**src/rtl/reg_to_uart.sv**
```systemverilog
// reg_to_uart: captures a register word on a send request and serialises it as UART frames.
// Define REG_TO_UART_HEX_ASCII_EN to send the word as uppercase hex ASCII digits plus CR LF.
module reg_to_uart #(
    parameter int unsigned WORDSZ    = 8,
    parameter int unsigned CLK_HZ    = 100_000_000,
    parameter int unsigned BIT_RATE  = 9_600,
    parameter int unsigned STOP_BITS = 1
) (
    input  logic              clk,
    input  logic              resetn,
    input  logic [WORDSZ-1:0] bus,
    input  logic              send,
    output logic              uart_txd,
    output logic              busy,
    output logic              done
);
    localparam int unsigned CyclesPerBit = CLK_HZ / BIT_RATE;
    localparam int unsigned CntW         = $clog2(CyclesPerBit) + 1;
`ifdef REG_TO_UART_HEX_ASCII_EN
    localparam int unsigned Payload = 8;
    localparam int unsigned Digits  = (WORDSZ + 3) / 4;
    localparam int unsigned Frames  = Digits + 2;
`else
    localparam int unsigned Payload = WORDSZ;
    localparam int unsigned Frames  = 1;
`endif
    localparam int unsigned IdxW = $clog2(Payload);
    localparam int unsigned ChW  = $clog2(Frames + 1);

    localparam logic [CntW-1:0] CntLast  = CntW'(CyclesPerBit - 1);
    localparam logic [IdxW-1:0] IdxLast  = IdxW'(Payload - 1);
    localparam logic [ChW-1:0]  CharLast = ChW'(Frames - 1);
    localparam logic            StopLast = 1'(STOP_BITS - 1);

    typedef enum logic [1:0] {StIdle, StStart, StData, StStop} state_e;

    state_e            state_q, state_d;
    logic [CntW-1:0]   cnt_q, cnt_d;
    logic [IdxW-1:0]   idx_q, idx_d;
    logic [ChW-1:0]    char_q, char_d;
    logic              stop_q, stop_d;
    logic [WORDSZ-1:0] shadow_q, shadow_d;
    logic              txd_q, txd_d;
    logic              done_q, done_d;
    logic [Payload-1:0] frame_bits;

`ifdef REG_TO_UART_HEX_ASCII_EN
    localparam int unsigned PadW = 4 * Digits;
    logic [PadW-1:0] padded;
    logic [3:0]      nibble;

    // Character for the current frame: hex digits MSB nibble first, then CR, LF.
    always_comb begin
        padded = PadW'(shadow_q);
        nibble = 4'h0;
        for (int i = 0; i < int'(Digits); i++) begin
            if (char_q == ChW'(i)) nibble = padded[4*(Digits-1-i) +: 4];
        end
        if (char_q == ChW'(Digits))          frame_bits = 8'h0D;
        else if (char_q == ChW'(Digits + 1)) frame_bits = 8'h0A;
        else if (nibble < 4'd10)             frame_bits = 8'h30 + {4'h0, nibble};
        else                                 frame_bits = 8'h37 + {4'h0, nibble};
    end
`else
    assign frame_bits = shadow_q;
`endif

    always_comb begin
        state_d  = state_q;
        cnt_d    = cnt_q;
        idx_d    = idx_q;
        char_d   = char_q;
        stop_d   = stop_q;
        shadow_d = shadow_q;
        txd_d    = txd_q;
        done_d   = 1'b0;
        case (state_q)
            StIdle: begin
                txd_d = 1'b1;
                if (send) begin
                    shadow_d = bus;
                    char_d   = '0;
                    cnt_d    = '0;
                    txd_d    = 1'b0;
                    state_d  = StStart;
                end
            end
            StStart: begin
                if (cnt_q == CntLast) begin
                    cnt_d   = '0;
                    idx_d   = '0;
                    txd_d   = frame_bits[0];
                    state_d = StData;
                end else begin
                    cnt_d = cnt_q + 1'b1;
                end
            end
            StData: begin
                if (cnt_q == CntLast) begin
                    cnt_d = '0;
                    if (idx_q == IdxLast) begin
                        stop_d  = 1'b0;
                        txd_d   = 1'b1;
                        state_d = StStop;
                    end else begin
                        idx_d = idx_q + 1'b1;
                        txd_d = frame_bits[idx_d];
                    end
                end else begin
                    cnt_d = cnt_q + 1'b1;
                end
            end
            StStop: begin
                if (cnt_q == CntLast) begin
                    cnt_d = '0;
                    if (stop_q != StopLast) begin
                        stop_d = 1'b1;
                    end else if (char_q != CharLast) begin
                        char_d  = char_q + 1'b1;
                        txd_d   = 1'b0;
                        state_d = StStart;
                    end else begin
                        done_d  = 1'b1;
                        state_d = StIdle;
                    end
                end else begin
                    cnt_d = cnt_q + 1'b1;
                end
            end
            default: state_d = StIdle;
        endcase
    end

    always_ff @(posedge clk or negedge resetn) begin
        if (!resetn) begin
            state_q  <= StIdle;
            cnt_q    <= '0;
            idx_q    <= '0;
            char_q   <= '0;
            stop_q   <= 1'b0;
            shadow_q <= '0;
            txd_q    <= 1'b1;
            done_q   <= 1'b0;
        end else begin
            state_q  <= state_d;
            cnt_q    <= cnt_d;
            idx_q    <= idx_d;
            char_q   <= char_d;
            stop_q   <= stop_d;
            shadow_q <= shadow_d;
            txd_q    <= txd_d;
            done_q   <= done_d;
        end
    end

    assign uart_txd = txd_q;
    assign busy     = (state_q != StIdle);
    assign done     = done_q;

endmodule

```
**config.mk**
```make
export PLATFORM = asap7
export DESIGN_NAME = reg_to_uart
export DESIGN_NICKNAME = d
export VERILOG_FILES = /design/src/rtl/reg_to_uart.sv
export SDC_FILE = /design/constraint.sdc
export NUM_CORES = 1
export LEC_CHECK = 0
export ABC_AREA = 1
export BUFFER_PORTS_ARGS = -buffer_cell BUFx2_ASAP7_75t_R
export CORE_UTILIZATION = 45
export CORNER = TC
export CTS_CLUSTER_SIZE = 14
export DETAILED_ROUTE_END_ITERATION = 10
export SKIP_LAST_GASP = 1
export SLEW_MARGIN = 20
export SYNTH_ARGS = -nofsm -noshare
export SYNTH_HDL_FRONTEND = slang
export SYNTH_SLANG_ARGS = --single-unit
```
**constraint.sdc**
```tcl
# times in ps, capacitances in fF
create_clock -name clk -period 580 [get_ports clk]
set_clock_uncertainty 15 [all_clocks]
set_input_delay 145 -clock clk [delete_from_list [all_inputs] [get_ports clk]]
set_output_delay 145 -clock clk [all_outputs]
set_load 1 [all_outputs]
```
# Word-level counts from Yosys, hierarchy flattened
# Index checks and enable logic that the tools add are counted.
[op_classes] addsub=3 magnitude_cmp=1 n_eq_ne=13 mux=39 reduce_logical=12
[op_table] operator="15-bit 2-to-1 mux" n=2
[op_table] operator="15-bit case mux with 2 select lines" n=1
[op_table] operator="1-bit 2-to-1 mux" n=21
[op_table] operator="2-bit inequality test, second input constant" n=8
[op_table] operator="15-bit by 1-bit adder with 15-bit output, second input constant" n=1
[op_table] operator="15-bit by 14-bit == test with 1-bit output, second input constant" n=1
[op_table] operator="2-bit 2-to-1 mux" n=6
[op_table] operator="4-bit AND reduction" n=3
[op_table] operator="3-bit 2-to-1 mux" n=3
[op_table] operator="2-bit case mux with 4 select lines" n=1
[op_table] operator="2-bit nonzero test" n=4
[op_table] operator="3-bit case mux with 2 select lines" n=1
[op_table] operator="6-bit AND reduction" n=1
[op_table] operator="5-bit AND reduction" n=1
[op_table] operator="2-bit == test, second input constant" n=2
[op_table] operator="3-bit by 4-bit less-than comparator with 1-bit output, second input constant" n=1
[op_table] operator="1-bit case mux with 2 select lines" n=2
[op_table] operator="1-bit case mux with 4 select lines" n=1
[op_table] operator="3-bit by 1-bit adder with 3-bit output, second input constant" n=1
[op_table] operator="1-bit binary-select mux with 3-bit select" n=1
[op_table] operator="3-bit == test, second input constant" n=1
[op_table] operator="3-bit OR reduction" n=1
[op_table] operator="2-bit by 1-bit == test with 1-bit output, second input constant" n=1
[op_table] operator="2-bit zero test" n=1
[op_table] operator="2 further kinds" n=2
[word_totals] regBits=32 input_bits=11 output_inout_bits=3 elab_cells=76

# Logic depth before layout (Yosys ltp)
[logic_depth] depth_word=6 depth_mapped=8 ltp_nobuf=7

# Worst setup path after synthesis
# OpenSTA, ideal clock, no wires.
[synth_timing] path_kind="input to register" from="input port send" to="register cnt_q[9]" setup_time_ps=26.0 t_arrival_ps=249.4 required_ps=539.0 slack_ps=289.6 stages=6 path_buffers=1 path_cell_list="INVx1 -> NOR2x1 -> BUFx3 -> NOR2x1 -> OAI21x1 -> OAI21x1"
[synth_via] elab_chain_len=1
[synth_rtl] item="start: declaration" line="12" rtl="input logic send,"
[synth_rtl] item="2-bit inequality test (no source line)"
[synth_rtl] item="end signal: assignment" line="146" rtl="cnt_q <= cnt_d;"
[synth_rtl] item="end: declaration" line="38" rtl="logic [CntW-1:0] cnt_q, cnt_d;"
# Every way passes these cells.
# A chain may end at the register's enable or synchronous reset.

# Worst setup path after layout
[layout_timing] from="register state_q[1]" to="output port busy"
[layout_via] elab_chain_len=1
[layout_rtl] item="start: declaration" line="37" rtl="state_e state_q, state_d;"
[layout_rtl] item="start signal: assignment" line="136" rtl="state_q <= StIdle;"
[layout_rtl] item="start signal: assignment" line="145" rtl="state_q <= state_d;"
[layout_rtl] item="2-bit nonzero test" line="157" rtl="assign busy = (state_q != StIdle);"
[layout_rtl] item="end: declaration" line="14" rtl="output logic busy,"
# Every way passes these cells.

==> run_results.csv <==
group,metric,value,unit
flow_run,cap_violations,0,
placement,dpl.cell_count,313,
floorplan,fp.dieH,10.1,um
floorplan,dieArea,102,um2
power,p_switching,0.0842,mW
synth,synth_flop_cell,"DFFASRHQNx1",
clock_network,cts_setup_buffers,0,
synth,ys_seq_area_share,38.7,%
synth,synth-seq-cells,30,
grt,grt_pass1_vias,1735,
clock_network,cts.sinks,30,
synth,synth_top_area_share,38.7,%
run_status,status,"finished clean",
routing,ant_nets,0,
grt,grt_start_max_net_pins,31,
setup_path,critical_path_class,"register to output pin",
setup_path,cp_max_fo,10,
synth,ys.warnings.count,1,
synth,async_flop_share,100,%
layout,fill_cells,395,
sta,hold_viol,0,
power,p_per_area,6350,nW/um2
routing,via_per_inst,5.90,
power,ir_worst_vdd,0.00127,V
clock_network,cts_resized,0,
layout,multi_input_area,15.8,um2
placement,place_congestion,0.513,
sta,finalCriticalPeriod,396,ps
power,p_comb_share,35.4,%
routing,dr.pass1.iters,3,
sta,hold_slack,51.1,ps
layout,diodes,0,
sta,min_period_over_period,68.3,%
power,switching_share,39.8,%
grt,gr-total-overflow,0,
routing,routed_wl,498,um
synth,synth.most_common_cell,"NAND2x1",
power,internal_power,0.127,mW
sta,drv_slew,0,
routing,drt_iter0_markers,24,
layout,nets,273,
synth,synth_cells,222,
sta,worstMarginPinSlew,179,ps
clock_network,h-tree-depth,2,
synth,netlist_area,29.4,um2
setup_path,cp.required,420,ps
synth,synth.largest_area_cell,"DFFASRHQNx1",
placement,dp_hpwl,369,um
routing,drc,0,
clock_network,clk_pin_slew,31,ps
sta,fmax,2530,MHz
sta,grt_setup_unrepaired,"false",
clock_network,cts-root-buf,"BUFx2",
synth,synthTopCellsByArea,"DFFASRHQNx1, NAND2x1, NOR2x1",
hold_path,hold_path_class,"register to register",
layout,layoutNonFillerInstCount,321,
routing,vias,1894,
placement,portBuffers,13,
layout,areaGrowthSynthToFinish,13.3,%
synth,synth.avg_cell_area,0.132,um2
synth,synth.distinct_cells,26,
floorplan,initial_core_util,46.6,%
setup_path,endpoint_kind,"output pin",
sta,max_slew_margin,44.2,%
power,clkPwrFrac,21.2,%
floorplan,coreArea,63.0,um2
setup_path,crit_path_start_kind,"register",
sta,setup_viol,0,
clock_network,cts_made_buffers,5,
floorplan,die_w,10.1,um
grt,grt_pass1_wl,834,um
routing,drt-wirelength-per-cell,1.55,um
power,p_leak,21.8,nW
synth,synth_commonest_cells,"NAND2x1, NOR2x1, DFFASRHQNx1",
layout,ff_latch_area,11.4,um2
clock_network,clock_path_buffers,2,
grt,grt_usage,6.65,%
setup_path,crit_arrival,236,ps
floorplan,io_pins,14,
sta,tns,0,ps
floorplan,num_rows,29,
clock_network,cts_hold_buf,0,
clock_network,tritoncts,"done",
layout,drive_gt1_share,16.3,%
clock_network,clk_latency,51,ps
power,pwr-share-seq,43.4,%
through the flow:
step                      setup WS (ps)  power (mW)  area, um2  utilization [%]
after global placement              220       0.168       32.5             51.5
after CTS                           181       0.213       33.3             52.8
final                               184       0.211       33.3             52.8
after floorplan                     290       0.159       30.6                -
after detailed placement            216       0.168       32.5             51.5
after global routing                173       0.221       33.3             52.8
cell usage in the layout, fill, tap and decap left out, types with 7 or more instances in the layout:
cell type / count
AND3x1: 7
TIEHIx1: 30
NOR2x1: 32
OAI21x1: 13
INVx1: 27
NAND2x1: 36
DFFASRHQNx1: 30
AO21x1: 15
BUFx2: 18
OR3x1: 9
final timing paths:
check,cells past startpoint,startpoint,endpoint,slack [ps]
min reg2reg,3,uart_txd$_DFFE_PN1P_,uart_txd$_DFFE_PN1P_,51
max,2,state_q[1]$_DFFE_PN0P_,busy,184
min in group asynchronous,1,resetn,cnt_q[8]$_DFFE_PN0P_,96
max reg2reg,5,state_q[1]$_DFFE_PN0P_,cnt_q[9]$_DFFE_PN0P_,238
max in group asynchronous,1,resetn,uart_txd$_DFFE_PN1P_,388
min,3,uart_txd$_DFFE_PN1P_,uart_txd$_DFFE_PN1P_,51
flip-flops by register name, indices dropped and copies added (netlist names):
| name | flops |
|---|---|
| done | 1 |
| frame_bits | 8 |
| uart_txd | 1 |
| state_q | 2 |
| cnt_q | 15 |
| idx_q | 3 |
routing by layer:
metal | vias up | global-route usage (%) | wire (um)
M1 | 759 | - | -
M2 | 1048 | 16.1 | 219
M3 | 78 | 12.5 | 236
M4 | 9 | 2.27 | 32
M5 | 0 | 1.69 | 9
M6 | 0 | 0 | 0
M7 | - | 0 | 0
worst max-delay path, cell delays in order, from the launching register on:
cell         delay, ps
DFFASRHQNx1         92
NAND2x2             57
BUFx2               34
power groups by stage:
stage                     combinational [mW]  clock (mW)  sequential, mW
after global routing                  0.0791      0.0479          0.0935
after floorplan                       0.0705           0          0.0886
after detailed placement              0.0748           0          0.0936
final                                 0.0748      0.0447          0.0918
after CTS                             0.0750      0.0465          0.0919
after global placement                0.0743           0          0.0939
final cells by class:
cell class              count  share of cell area, %
tie cells                  30                   3.94
well taps                  58                   5.08
clock inverters             1                  0.263
flip-flops and latches     30                   34.2
clock buffers               7                   2.23
multi-input cells         154                   47.5
inverters                  28                   3.99
repair buffers             13                   2.85
kinds of logic after synthesis:
logic type	Yosys count	share of synthesized area (%)
simple gates	105	34.7
buf+inv	37	7.34
compound gates	44	16.3
flops	30	38.7
other cells	1	0.149
xor+xnor	5	2.73
Note: power is estimated with default switching activity, not from simulation.
